### config.mk
export PLATFORM = asap7
export DESIGN_NAME = cdb_broadcast_arbiter
export DESIGN_NICKNAME = d
export VERILOG_FILES = /design/src/rtl/cdb_broadcast_arbiter.sv
export SDC_FILE = /design/constraint.sdc
export NUM_CORES = 1
export LEC_CHECK = 0
export BUFFER_PORTS_ARGS = -buffer_cell BUFx2_ASAP7_75t_R
export CORE_UTILIZATION = 50
export CORNER = WC
export CTS_BUF_LIST = BUFx2_ASAP7_75t_R BUFx4_ASAP7_75t_R BUFx8_ASAP7_75t_R
export DETAILED_ROUTE_END_ITERATION = 10
export PLACE_DENSITY = 0.72
export SLEW_MARGIN = 20
export SYNTH_ARGS = -nofsm -noshare
export SYNTH_HDL_FRONTEND = slang
export SYNTH_SLANG_ARGS = --single-unit
### constraint.sdc
# times in ps, capacitances in fF
create_clock -name clk -period 472 [get_ports clk]
set_input_delay 23.6 -clock clk [delete_from_list [all_inputs] [get_ports clk]]
set_output_delay 23.6 -clock clk [all_outputs]
set_load 1 [all_outputs]
### src/rtl/cdb_broadcast_arbiter.sv
// cdb_broadcast_arbiter: common data bus transmitter. Buffers ALU and branch
// results in one FIFO per source and broadcasts one registered result per
// cycle, round-robin between the two sources.
// Optional feature macro: CDB_BYPASS_EN (when defined, a result arriving while
// both FIFOs are empty skips its FIFO and is broadcast one cycle earlier).
module cdb_broadcast_arbiter #(
  parameter int WIDTH   = 31,
  parameter int ROB     = 2,
  parameter int FIFO_AW = 1
) (
  input  logic             clk,
  input  logic             globalReset,
  input  logic             clear,
  input  logic             aluValid,
  output logic             aluReady,
  input  logic [ROB:0]     aluRob,
  input  logic [WIDTH:0]   aluResult,
  input  logic             brValid,
  output logic             brReady,
  input  logic [ROB:0]     brRob,
  input  logic [WIDTH:0]   brResult,
  input  logic [WIDTH:0]   brNextPC,
  input  logic             brMispredict,
  output logic             validBroadcast,
  output logic [ROB:0]     robBroadcast,
  output logic [WIDTH:0]   valueBroadcast,
  output logic [WIDTH:0]   nextPCBroadcast,
  output logic             mispredictBroadcast,
  output logic             isBranchBroadcast,
  output logic [FIFO_AW:0] aluCount,
  output logic [FIFO_AW:0] brCount
);

  localparam int DEPTH = 1 << FIFO_AW;
  localparam logic [FIFO_AW:0]   FULL_CNT = DEPTH[FIFO_AW:0];
  localparam logic [FIFO_AW:0]   CNT_ONE  = 1;
  localparam logic [FIFO_AW-1:0] PTR_ONE  = 1;

  typedef enum logic {SRC_ALU = 1'b0, SRC_BR = 1'b1} src_e;

  logic [ROB:0]   alu_rob_mem [DEPTH];
  logic [WIDTH:0] alu_res_mem [DEPTH];
  logic [ROB:0]   br_rob_mem  [DEPTH];
  logic [WIDTH:0] br_res_mem  [DEPTH];
  logic [WIDTH:0] br_pc_mem   [DEPTH];
  logic           br_mis_mem  [DEPTH];

  logic [FIFO_AW-1:0] alu_wr_ptr_q, alu_rd_ptr_q, br_wr_ptr_q, br_rd_ptr_q;
  logic [FIFO_AW:0]   alu_cnt_q, br_cnt_q;
  src_e               last_grant_q;

  logic           valid_q, mis_q, is_br_q;
  logic [ROB:0]   rob_q;
  logic [WIDTH:0] value_q, next_pc_q;

  logic alu_push, br_push, alu_wr, br_wr;
  logic grant_alu, grant_br, byp_alu, byp_br;

  // Ready depends only on occupancy and flush, never on a same-cycle pop.
  assign aluReady = (alu_cnt_q != FULL_CNT) && !clear;
  assign brReady  = (br_cnt_q  != FULL_CNT) && !clear;
  assign alu_push = aluValid && aluReady;
  assign br_push  = brValid  && brReady;

  // Round-robin grant on FIFO heads; optional bypass when both FIFOs are empty.
  always_comb begin
    alu_wr    = alu_push;
    br_wr     = br_push;
    grant_alu = 1'b0;
    grant_br  = 1'b0;
    byp_alu   = 1'b0;
    byp_br    = 1'b0;
    if (!clear) begin
      if ((alu_cnt_q != '0) && ((br_cnt_q == '0) || (last_grant_q == SRC_BR))) begin
        grant_alu = 1'b1;
      end else if (br_cnt_q != '0) begin
        grant_br = 1'b1;
`ifdef CDB_BYPASS_EN
      end else if (alu_push && (!br_push || (last_grant_q == SRC_BR))) begin
        byp_alu = 1'b1;
        alu_wr  = 1'b0;
      end else if (br_push) begin
        byp_br = 1'b1;
        br_wr  = 1'b0;
`endif
      end
    end
  end

  // FIFO storage writes; pointers and counts live in the control block below.
  always_ff @(posedge clk) begin
    if (alu_wr) begin
      alu_rob_mem[alu_wr_ptr_q] <= aluRob;
      alu_res_mem[alu_wr_ptr_q] <= aluResult;
    end
    if (br_wr) begin
      br_rob_mem[br_wr_ptr_q] <= brRob;
      br_res_mem[br_wr_ptr_q] <= brResult;
      br_pc_mem[br_wr_ptr_q]  <= brNextPC;
      br_mis_mem[br_wr_ptr_q] <= brMispredict;
    end
  end

  // Pointer/count bookkeeping, grant history and the broadcast registers.
  always_ff @(posedge clk) begin
    if (globalReset) begin
      alu_wr_ptr_q <= '0;
      alu_rd_ptr_q <= '0;
      br_wr_ptr_q  <= '0;
      br_rd_ptr_q  <= '0;
      alu_cnt_q    <= '0;
      br_cnt_q     <= '0;
      last_grant_q <= SRC_BR;
      valid_q      <= 1'b0;
      rob_q        <= '0;
      value_q      <= '0;
      next_pc_q    <= '0;
      mis_q        <= 1'b0;
      is_br_q      <= 1'b0;
    end else if (clear) begin
      alu_wr_ptr_q <= '0;
      alu_rd_ptr_q <= '0;
      br_wr_ptr_q  <= '0;
      br_rd_ptr_q  <= '0;
      alu_cnt_q    <= '0;
      br_cnt_q     <= '0;
      valid_q      <= 1'b0;
    end else begin
      if (alu_wr)    alu_wr_ptr_q <= alu_wr_ptr_q + PTR_ONE;
      if (grant_alu) alu_rd_ptr_q <= alu_rd_ptr_q + PTR_ONE;
      if (br_wr)     br_wr_ptr_q  <= br_wr_ptr_q + PTR_ONE;
      if (grant_br)  br_rd_ptr_q  <= br_rd_ptr_q + PTR_ONE;
      if (alu_wr && !grant_alu)      alu_cnt_q <= alu_cnt_q + CNT_ONE;
      else if (!alu_wr && grant_alu) alu_cnt_q <= alu_cnt_q - CNT_ONE;
      if (br_wr && !grant_br)        br_cnt_q  <= br_cnt_q + CNT_ONE;
      else if (!br_wr && grant_br)   br_cnt_q  <= br_cnt_q - CNT_ONE;

      valid_q <= grant_alu || grant_br || byp_alu || byp_br;
      if (grant_alu || byp_alu) begin
        rob_q        <= grant_alu ? alu_rob_mem[alu_rd_ptr_q] : aluRob;
        value_q      <= grant_alu ? alu_res_mem[alu_rd_ptr_q] : aluResult;
        next_pc_q    <= '0;
        mis_q        <= 1'b0;
        is_br_q      <= 1'b0;
        last_grant_q <= SRC_ALU;
      end else if (grant_br || byp_br) begin
        rob_q        <= grant_br ? br_rob_mem[br_rd_ptr_q] : brRob;
        value_q      <= grant_br ? br_res_mem[br_rd_ptr_q] : brResult;
        next_pc_q    <= grant_br ? br_pc_mem[br_rd_ptr_q]  : brNextPC;
        mis_q        <= grant_br ? br_mis_mem[br_rd_ptr_q] : brMispredict;
        is_br_q      <= 1'b1;
        last_grant_q <= SRC_BR;
      end
    end
  end

  assign validBroadcast      = valid_q;
  assign robBroadcast        = rob_q;
  assign valueBroadcast      = value_q;
  assign nextPCBroadcast     = next_pc_q;
  assign mispredictBroadcast = mis_q;
  assign isBranchBroadcast   = is_br_q;
  assign aluCount            = alu_cnt_q;
  assign brCount             = br_cnt_q;

endmodule

==> results.sh, run 1 <==
export IMPL_status="complete, no violations"
export IMPL_synthAdderAreaFrac=0
export IMPL_cp_data_required_time_ps=588
export IMPL_post_route_period_util=0.966
export IMPL_routed_wl_mm=4.46
export IMPL_layout_drive_gt1_share=0.465
export IMPL_cts_tree="built"
export IMPL_synth_compound_area_frac=0.280
export IMPL_io_pins=184
export IMPL_crit_path_start_kind="flip-flop"
export IMPL_yosysSeqAreaShare=0.453
export IMPL_grt_first_pass_wirelength_mm=6.90
export IMPL_core_sq_um=362
export IMPL_worstPathArrival_ps=572
export IMPL_cts_root_buffer="BUFx4"
export IMPL_ys_ff_latch=287
export IMPL_slowest_delay_ps=116
export IMPL_portBuffers=183
export IMPL_die_x_um=21.2
export IMPL_cts_setup_buffers=0
export IMPL_synth_area_per_cell_sq_um=0.128
export IMPL_synthSimpleGateAreaFrac=0.149
export IMPL_rsz0062_at_grt="no"
export IMPL_synthCells=1444
export IMPL_period_needed_ps=456
export IMPL_hold_depth=5
export IMPL_slew_headroom=0.300
export IMPL_clockBufferDepth=3
export IMPL_n_antenna_cell=0
export IMPL_dieArea_sq_um=450
export IMPL_drt_drc_violations_left=0
export IMPL_stdcell_count=2154
export IMPL_cts_made_buffers=36
export IMPL_tightest_slew_ps=224
export IMPL_grt_pass1_vias=13900
export IMPL_yosysWarnings=1
export IMPL_cts_htree_levels=2
export IMPL_crit_reg2reg_capture="alu_res_mem[0][17]$_DFFE_PP_"
export IMPL_path_class="flip-flop to flip-flop"
export IMPL_drt_initial_drc_count=347
export IMPL_via_per_inst=6.83
export IMPL_setup_tns_ps=0
export IMPL_min_delay_worst_endpoint="aluCount[0]$_SDFFE_PP0P_"
export IMPL_slowest_stage="DFFHQNx1"
export IMPL_reg2regPathDepth=6
export IMPL_critPathMaxFanout=46
export IMPL_dr_total_vias=14700
export IMPL_min_path_type="primary input to flip-flop"
export IMPL_grt_max_degree=47
export IMPL_wl_per_cell_um=2.07
export IMPL_dr_pass1_iters=4
export IMPL_finalSetupViolCount=0
export IMPL_crit_chain="INVx2 > OA211x2 > BUFx3 > AND3x1 > BUFx2 > AO21x1"
export IMPL_critPathTopFamily="buffers and inverters"
export IMPL_synth_net_count=1552
export IMPL_nNetsFinal=2101
export IMPL_place_gp_congestion=0.558
export IMPL_synth_comb_area_leader="compound AO/OA/AOI/OAI gates"
export IMPL_drv_cap=0
export IMPL_dpl_hpwl_mm=2.69
export IMPL_syn_area_sq_um=185
export IMPL_slew_violations=0
export IMPL_cp_num_buf_inv=3
export IMPL_synth_xor_area_share=0.00174
export IMPL_skew_ps=12.2
export IMPL_grt_usage=0.116
export IMPL_fillers=1837
export IMPL_area_delta_synth_final_pct=26.2
export IMPL_hp_start="aluValid"
export IMPL_ir_worst_vdd_mv=2.21
export IMPL_place_area_sq_um=194
export IMPL_end_kind="flip-flop"
export IMPL_ff2ff_setup_slack_ps=16
export IMPL_ys_types=32
export IMPL_r2r_start="aluCount[0]$_SDFFE_PP0P_"
export IMPL_dp_cells=1677
export IMPL_power_density_nw_per_um2=6450
export IMPL_std_cell_rows=70
export IMPL_clock_latency_ps=142
export IMPL_start_util=0.510
export IMPL_clkTransAtPathRegs_ps=22
export IMPL_design_area_sq_um=233
export IMPL_fp_dieH_um=21.2
export IMPL_numClockSinks=287
export IMPL_grt_overflow_total=0
export IMPL_antenna_left=0
export IMPL_hold_viol=0
export IMPL_power_leakage_nw=2910
export IMPL_fmax_mhz=2190
cell usage in the layout (no fill, tap or decap), types with 2 or more instances in the layout:
master      n
BUFx2     626
DFFHQNx1  283
AO21x1    249
INVx1     210
AND3x1    145
AND2x2    114
AOI21x1   109
AO21x2     62
BUFx8      37
AO221x1    35
NOR2x1     22
OA22x2     18
OA211x2    17
NAND2x1    16
BUFx3      15
BUFx6f     10
INVx3       5
BUFx4       5
AOI211x1    4
OR2x2       4
OA21x2      4
BUFx5       4
INVx2       3
NAND2x2     3
OR3x1       3
XNOR2x2     2
DFFHQNx3    2
DFFHQNx2    2
per-layer routing:
| layer | track usage | up-vias | wire [um] |
|---|---|---|---|
| M1 | - | 5862 | - |
| M2 | 0.260 | 7752 | 1600 |
| M3 | 0.248 | 955 | 2270 |
| M4 | 0.0275 | 152 | 458 |
| M5 | 0.0271 | 0 | 135 |
| M6 | 0 | 0 | 0 |
| M7 | 0 | - | 0 |
sequential cells by signal, summed over array words and instances, names as in the netlist, named ones only:
| name | flops |
|---|---|
| robBroadcast | 3 |
| br_wr_ptr_q | 1 |
| br_pc_mem | 64 |
| br_rob_mem | 6 |
| validBroadcast | 1 |
| alu_rob_mem | 6 |
| mispredictBroadcast | 1 |
| aluCount | 2 |
| nextPCBroadcast | 32 |
| brCount | 2 |
| alu_wr_ptr_q | 1 |
| isBranchBroadcast | 1 |
| alu_rd_ptr_q | 1 |
| valueBroadcast | 32 |
| br_rd_ptr_q | 1 |
| br_mis_mem | 2 |
| br_res_mem | 64 |
| last_grant_q | 1 |
| alu_res_mem | 64 |
report_power, final:
group / total (mW) / internal (mW) / switching (mW)
Sequential: 0.746 / 0.699 / 0.0463
Combinational: 0.314 / 0.191 / 0.122
Clock: 0.442 / 0.246 / 0.195
Total: 1.50 / 1.14 / 0.363
area by class of cell:
cell class                 count  area [sq um]  share of cell area
clock buffer                  57          8.08              0.0347
clock inverter                 2         0.146            0.000626
inverter                     217          9.67              0.0415
multi-input combinational    811          79.5               0.341
sequential                   287          83.8               0.360
tap                          140          4.08              0.0175
timing repair buffer         640          47.8               0.205
how the worst max path moves through the flow:
stage / from / endpoint / slack, ps / cells past startpoint
after floorplan: last_grant_q$_SDFFE_PP1P_ / valueBroadcast[10]$_SDFFE_PP0P_ / 105 / 6
after global placement: aluCount[0]$_SDFFE_PP0P_ / alu_res_mem[1][19]$_DFFE_PP_ / 59 / 5
after detailed placement: aluCount[0]$_SDFFE_PP0P_ / alu_res_mem[1][15]$_DFFE_PP_ / 52 / 5
after CTS: aluCount[0]$_SDFFE_PP0P_ / alu_res_mem[0][17]$_DFFE_PP_ / 27 / 6
after global routing: aluCount[0]$_SDFFE_PP0P_ / alu_res_mem[0][17]$_DFFE_PP_ / 6 / 6
final: aluCount[0]$_SDFFE_PP0P_ / alu_res_mem[0][17]$_DFFE_PP_ / 16 / 6
through the flow:
step | power [mW] | hold slack, ps | worst slack [ps] | utilization
floorplan | 0.977 | 36.3 | 105 | -
global placement | 1.01 | 64.1 | 58.7 | 0.536
detailed placement | 1.02 | 64.5 | 51.8 | 0.536
CTS | 1.49 | -63.9 | 27.3 | 0.629
global route | 1.54 | 0.620 | 5.88 | 0.643
finish | 1.50 | 4.87 | 15.8 | 0.643
repair_timing:
| action | in CTS | in global routing |
|---|---|---|
| hold endpoints to repair | 233 | 94 |
| hold buffers | 348 | 70 |
| resized for setup | 0 | 0 |
logic make-up after synthesis:
family          Yosys count
compound gates          498
buf+inv                 346
flops                   287
xor+xnor                  2
simple gates            311
cells in the mapped netlist (all sizes together):
library cell,number,share of area
AND2,115,0.055
AND3,145,0.069
AND4,1,0.00055
AO21,311,0.15
AO221,35,0.028
AOI21,109,0.069
AOI211,4,0.0038
BUF,129,0.065
DFFHQN,287,0.45
INV,217,0.052
NAND2,19,0.0099
NOR2,23,0.011
OA21,4,0.0022
OA211,17,0.011
OA22,18,0.014
OR2,4,0.0019
OR3,3,0.0014
OR4,1,0.00055
XNOR2,2,0.0017
tightest hold or removal path: stages:
cell and delay, ps:
BUFx2 20, BUFx2 32, AOI21x1 16, OR3x1 46, AND3x1 26
(Power assumes the default switching activity.)
==> run 2, diff against run 1 <==
--- a/config.mk
+++ b/config.mk
@@ -11,6 +11,7 @@
 export CTS_BUF_LIST = BUFx2_ASAP7_75t_R BUFx4_ASAP7_75t_R BUFx8_ASAP7_75t_R
 export DETAILED_ROUTE_END_ITERATION = 10
 export PLACE_DENSITY = 0.72
+export SKIP_LAST_GASP = 1
 export SLEW_MARGIN = 20
 export SYNTH_ARGS = -nofsm -noshare
 export SYNTH_HDL_FRONTEND = slang
==> constraint.sdc (replaced) <==
# times in ps, capacitances in fF
create_clock -name clk -period 472 [get_ports clk]
set_input_delay 141.6 -clock clk [delete_from_list [all_inputs] [get_ports clk]]
set_output_delay 141.6 -clock clk [all_outputs]
set_load 1 [all_outputs]
==> run 2 against run 1 <==
Effect of this change: highest routed layer unchanged; combinational power fell by 18%; core utilization fell by 7.5 points; critical path depth fell by 2; non-clock buffer count fell by 396; register-to-register slack improved by 7 ps; power fell by 3.8%; via count fell by 13%; clock power barely moved; setup slack got worse by 10 ps.
==> results.sh, run 2 (synthesized netlist as in run 1, its figures left out) <==
export IMPL_r2r_start="brCount[0]$_SDFFE_PP0P_"
export IMPL_period_needed_ps=466
export IMPL_start_util=0.510
export IMPL_slew_headroom=0.217
export IMPL_reg2regPathDepth=6
export IMPL_drt_m2_wl_mm=1.57
export IMPL_die_x_um=21.2
export IMPL_wl_m4_um=391
export IMPL_skew_ps=11.2
export IMPL_std_cell_rows=70
export IMPL_core_sq_um=362
export IMPL_cts_made_buffers=37
export IMPL_hold_depth=2
export IMPL_grt_usage=0.106
export IMPL_routed_wl_mm=4.00
export IMPL_power_density_nw_per_um2=7020
export IMPL_fillers=2000
export IMPL_drt_initial_drc_count=256
export IMPL_power_leakage_nw=2570
export IMPL_io_pins=184
export IMPL_wl_m3_mm=1.88
export IMPL_design_area_sq_um=206
export IMPL_grt_pass1_vias=12000
export IMPL_worstPathArrival_ps=325
export IMPL_nNetsFinal=1706
export IMPL_crit_path_start_kind="flip-flop"
export IMPL_status="complete, no violations"
export IMPL_hold_viol=0
export IMPL_setup_tns_ps=0
export IMPL_clkTransAtPathRegs_ps=23
export IMPL_crit_reg2reg_capture="nextPCBroadcast[1]$_SDFFE_PP0P_"
export IMPL_fmax_mhz=2140
export IMPL_switching_power_mw=0.346
export IMPL_internal_power_mw=1.10
export IMPL_hold_slack_ps=38.7
export IMPL_grt_first_pass_wirelength_mm=6.22
export IMPL_clkPwrFrac=0.306
export IMPL_min_delay_worst_endpoint="br_pc_mem[0][16]$_DFFE_PP_"
export IMPL_layout_drive_gt1_share=0.336
export IMPL_crit_start="brCount[1]$_SDFFE_PP0P_"
export IMPL_rsz0062_at_grt="yes"
export IMPL_highest_layer="M5"
export IMPL_final_util=0.568
export IMPL_grt_overflow_total=0
export IMPL_end_kind="output pin"
export IMPL_post_route_period_util=0.988
export IMPL_slew_violations=0
export IMPL_numClockSinks=287
export IMPL_place_area_sq_um=196
export IMPL_dr_total_vias=12900
export IMPL_cts_htree_levels=2
export IMPL_area_delta_synth_final_pct=11.4
export IMPL_grt_max_degree=70
export IMPL_most_common_layout_cells="DFFHQNx1 (281), AO21x1 (249), BUFx2 (215), INVx1 (210), AND3x1 (145)"
export IMPL_min_path_type="primary input to flip-flop"
export IMPL_cp_data_required_time_ps=330
export IMPL_cts_tree="built"
export IMPL_netSwitchingFraction=0.240
export IMPL_place_gp_congestion=0.557
export IMPL_portBuffers=183
export IMPL_seqPwrFrac=0.516
export IMPL_wl_per_cell_um=2.27
export IMPL_dr_pass1_iters=4
export IMPL_ir_worst_vdd_mv=2.07
export IMPL_n_antenna_cell=0
export IMPL_combPwrFrac=0.178
export IMPL_postCtsHoldBufs=0
export IMPL_drt_drc_violations_left=0
export IMPL_dieArea_sq_um=450
export IMPL_clock_latency_ps=137
export IMPL_final_common_cell="DFFHQNx1"
export IMPL_fp_dieH_um=21.2
export IMPL_ff2ff_setup_slack_ps=23
export IMPL_critPathMaxFanout=2
export IMPL_tightest_slew_ps=251
export IMPL_hp_start="brNextPC[16]"
export IMPL_cts_root_buffer="BUFx4"
export IMPL_drv_cap=0
export IMPL_finalSetupViolCount=0
export IMPL_antenna_left=0
export IMPL_path_class="flip-flop to output pin"
export IMPL_reg_top3="alu_res_mem x64, br_pc_mem x64, br_res_mem x64"
export IMPL_dpl_hpwl_mm=2.67
export IMPL_clockBufferDepth=3
export IMPL_via_per_inst=7.31
==> run 2: per-stage QoR <==
stage,setup slack (ps),instances,power [mW]
after global placement,10.3,1686,1.02
after CTS,-0.0266,1755,1.45
after floorplan,48.2,1444,0.977
final,5.53,1760,1.44
after global routing,-14.3,1760,1.49
after detailed placement,6.51,1686,1.02
==> run 2: per-layer routing <==
| metal | up-vias | track usage |
|---|---|---|
| M7 | - | 0 |
| M6 | 0 | 0 |
| M5 | 0 | 0.0282 |
| M4 | 146 | 0.0260 |
| M3 | 786 | 0.208 |
| M2 | 6857 | 0.254 |
| M1 | 5073 | - |
==> run 2: worst max-delay path: stages (launching register included) <==
cell      delay (ps)
DFFHQNx1          83
INVx1             22
BUFx3             30
BUFx2             28
BUFx2             29
==> run 2: area by class of cell <==
| cell class | instances | area, sq um | share of cell area |
|---|---|---|---|
| sequential | 287 | 83.8 | 0.407 |
| multi-input combinational | 811 | 79.5 | 0.386 |
| timing repair buffer | 244 | 20.3 | 0.0989 |
| inverter | 217 | 9.67 | 0.0470 |
| clock buffer | 56 | 8.00 | 0.0389 |
| tap | 140 | 4.08 | 0.0198 |
| clock inverter | 5 | 0.335 | 0.00163 |
==> run 2: worst max-delay path by stage <==
stage / endpoint / slack (ps) / cells past startpoint
floorplan: br_res_mem[1][23]$_DFFE_PP_ / 48 / 7
global placement: valueBroadcast[29]$_SDFFE_PP0P_ / 10 / 7
detailed placement: valueBroadcast[27]$_SDFFE_PP0P_ / 7 / 7
CTS: brReady / -0.03 / 4
global route: brCount[1] / -14 / 4
finish: brCount[1] / 6 / 4
==> run 2: power by group through the flow <==
| stage | Combinational (mW) | Clock, mW | Sequential, mW |
|---|---|---|---|
| after CTS | 0.257 | 0.444 | 0.746 |
| after global placement | 0.253 | 0 | 0.763 |
| final | 0.258 | 0.441 | 0.746 |
| after floorplan | 0.220 | 0 | 0.757 |
| after global routing | 0.272 | 0.464 | 0.751 |
| after detailed placement | 0.254 | 0 | 0.764 |
==> run 2: repair_timing <==
action / in CTS / in global routing
setup endpoints to repair: 2 / 3
pin swaps: 0 / 1
gates resized for setup: 2 / 4
setup buffers: 8 / 3
==> run 3, diff against run 2 <==
--- a/config.mk
+++ b/config.mk
@@ -5,10 +5,12 @@
 export SDC_FILE = /design/constraint.sdc
 export NUM_CORES = 1
 export LEC_CHECK = 0
+export ABC_AREA = 0
 export BUFFER_PORTS_ARGS = -buffer_cell BUFx2_ASAP7_75t_R
+export CORE_MARGIN = 1
 export CORE_UTILIZATION = 50
 export CORNER = WC
-export CTS_BUF_LIST = BUFx2_ASAP7_75t_R BUFx4_ASAP7_75t_R BUFx8_ASAP7_75t_R
+export CTS_BUF_LIST = BUFx4_ASAP7_75t_R BUFx8_ASAP7_75t_R
 export DETAILED_ROUTE_END_ITERATION = 10
 export PLACE_DENSITY = 0.72
 export SKIP_LAST_GASP = 1
==> run 3 against run 2 <==
Effect of this change: sequential share of layout area is 0.081 points lower; register-to-register slack is essentially flat; worst hold slack got worse by 0.11 ps; final area up 0.20%; combinational power barely moved; clock skew decreased by 1.1 ps; setup slack got worse by 0.48 ps; power up 1.3%; cell count unchanged; global-route usage is essentially flat; critical path depth did not move.
==> results.sh, run 3 (synthesized netlist as in run 1, its figures left out) <==
export IMPL_slew_headroom=0.244
export IMPL_core_sq_um=362
export IMPL_layout_drive_gt1_share=0.336
export IMPL_clockBufferDepth=3
export IMPL_finalSetupViolCount=0
export IMPL_post_place_ws_ps=6.51
export IMPL_path_class="flip-flop to output pin"
export IMPL_min_path_type="primary input to flip-flop"
export IMPL_rsz0062_at_grt="yes"
export IMPL_antenna_left=0
export IMPL_power_density_nw_per_um2=7100
export IMPL_drt_drc_violations_left=0
export IMPL_portBuffers=183
export IMPL_drv_cap=0
export IMPL_numClockSinks=287
export IMPL_std_cell_rows=70
export IMPL_via_per_inst=7.29
export IMPL_finalPower_mw=1.46
export IMPL_die_x_um=21.2
export IMPL_dp_cells=1686
export IMPL_skew_ps=10.2
export IMPL_cts_made_buffers=37
export IMPL_n_antenna_cell=0
export IMPL_design_area_sq_um=206
export IMPL_cts_tree="built"
export IMPL_fp_dieH_um=21.2
export IMPL_grt_max_degree=70
export IMPL_ir_worst_vdd_mv=2.08
export IMPL_crit_path_start_kind="flip-flop"
export IMPL_multi_input_area_sq_um=79.5
export IMPL_cts_htree_levels=2
export IMPL_drt_initial_drc_count=266
export IMPL_power_leakage_nw=2580
export IMPL_stdcell_count=1760
export IMPL_final_util=0.569
export IMPL_final_seq_area_sq_um=83.8
export IMPL_wl_per_cell_um=2.27
export IMPL_status="complete, no violations"
export IMPL_io_pins=184
export IMPL_end_kind="output pin"
export IMPL_clkTransAtPathRegs_ps=23
export IMPL_setup_tns_ps=0
export IMPL_worstPathArrival_ps=325
export IMPL_fillers=1991
export IMPL_area_delta_synth_final_pct=11.6
export IMPL_most_common_layout_cells="DFFHQNx1 (281), AO21x1 (249), INVx1 (210), BUFx2 (201), AND3x1 (145)"
export IMPL_hold_slack_ps=38.6
export IMPL_dr_total_vias=12800
export IMPL_grt_pass1_vias=12000
export IMPL_nNetsFinal=1706
export IMPL_routed_wl_mm=4.00
export IMPL_dr_pass1_iters=4
export IMPL_cp_data_required_time_ps=330
export IMPL_slew_violations=0
export IMPL_final_common_cell="DFFHQNx1"
export IMPL_cts_root_buffer="BUFx4"
export IMPL_fmax_mhz=2140
export IMPL_place_area_sq_um=196
export IMPL_start_util=0.510
export IMPL_grt_first_pass_wirelength_mm=6.22
export IMPL_clock_latency_ps=136
export IMPL_grt_usage=0.106
export IMPL_dpl_hpwl_mm=2.67
export IMPL_reg_top3="alu_res_mem x64, br_pc_mem x64, br_res_mem x64"
export IMPL_critPathMaxFanout=2
export IMPL_tightest_slew_ps=242
export IMPL_hold_viol=0
export IMPL_postCtsHoldBufs=0
export IMPL_post_route_period_util=0.989
export IMPL_period_needed_ps=467
export IMPL_place_gp_congestion=0.557
export IMPL_grt_overflow_total=0
export IMPL_dieArea_sq_um=450
export IMPL_finalWorstSetupSlack_ps=5.05
run 3: cell count changes in the layout (fill, tap and decap cells not counted):
cell | previous run | this run
BUFx2 | 215 | 201
BUFx4 | 5 | 19
run 3: worst max-delay path: stages (launching register included):
cell and delay, ps:
DFFHQNx1 83, INVx1 22, BUFx3 30, BUFx2 27, BUFx2 29
run 3: area by class of cell:
cell class / count / share of cell area
Clock buffer: 56 / 0.0408
Clock inverter: 5 / 0.00163
Inverter: 217 / 0.0469
Multi-Input combinational cell: 811 / 0.386
Sequential cell: 287 / 0.407
Tap cell: 140 / 0.0198
Timing Repair Buffer: 244 / 0.0987
run 3: path summary, 6_finish.rpt:
| check | endpoint | cells after the start | startpoint | slack [ps] |
|---|---|---|---|---|
| max | brCount[1] | 4 | brCount[1]$_SDFFE_PP0P_ | 5 |
| min | br_pc_mem[0][23]$_DFFE_PP_ | 2 | brNextPC[23] | 39 |
| max reg2reg | mispredictBroadcast$_SDFFE_PP0P_ | 6 | brCount[0]$_SDFFE_PP0P_ | 24 |
| min reg2reg | valueBroadcast[8]$_SDFFE_PP0P_ | 2 | alu_res_mem[1][8]$_DFFE_PP_ | 92 |
run 3: report_power, final:
group	internal, mW	switching (mW)	total, mW
combinational	0.150	0.106	0.258
clock	0.264	0.195	0.460
sequential	0.699	0.0453	0.746
run 3: layer usage:
layer / GRT usage / wire (um) / vias up
M6: 0 / 0 / 0
M1: - / - / 5073
M3: 0.208 / 1870 / 770
M7: 0 / 0 / -
M5: 0.0285 / 163 / 0
M4: 0.0260 / 389 / 143
M2: 0.254 / 1570 / 6838
run 3: what timing repair did:
item / 4_1_cts / 5_1_grt
setup buffers: 8 / 3
setup endpoints to repair: 2 / 3
pin swaps: 0 / 1
hold endpoints to repair: 0 / 0
gates resized for setup: 2 / 4
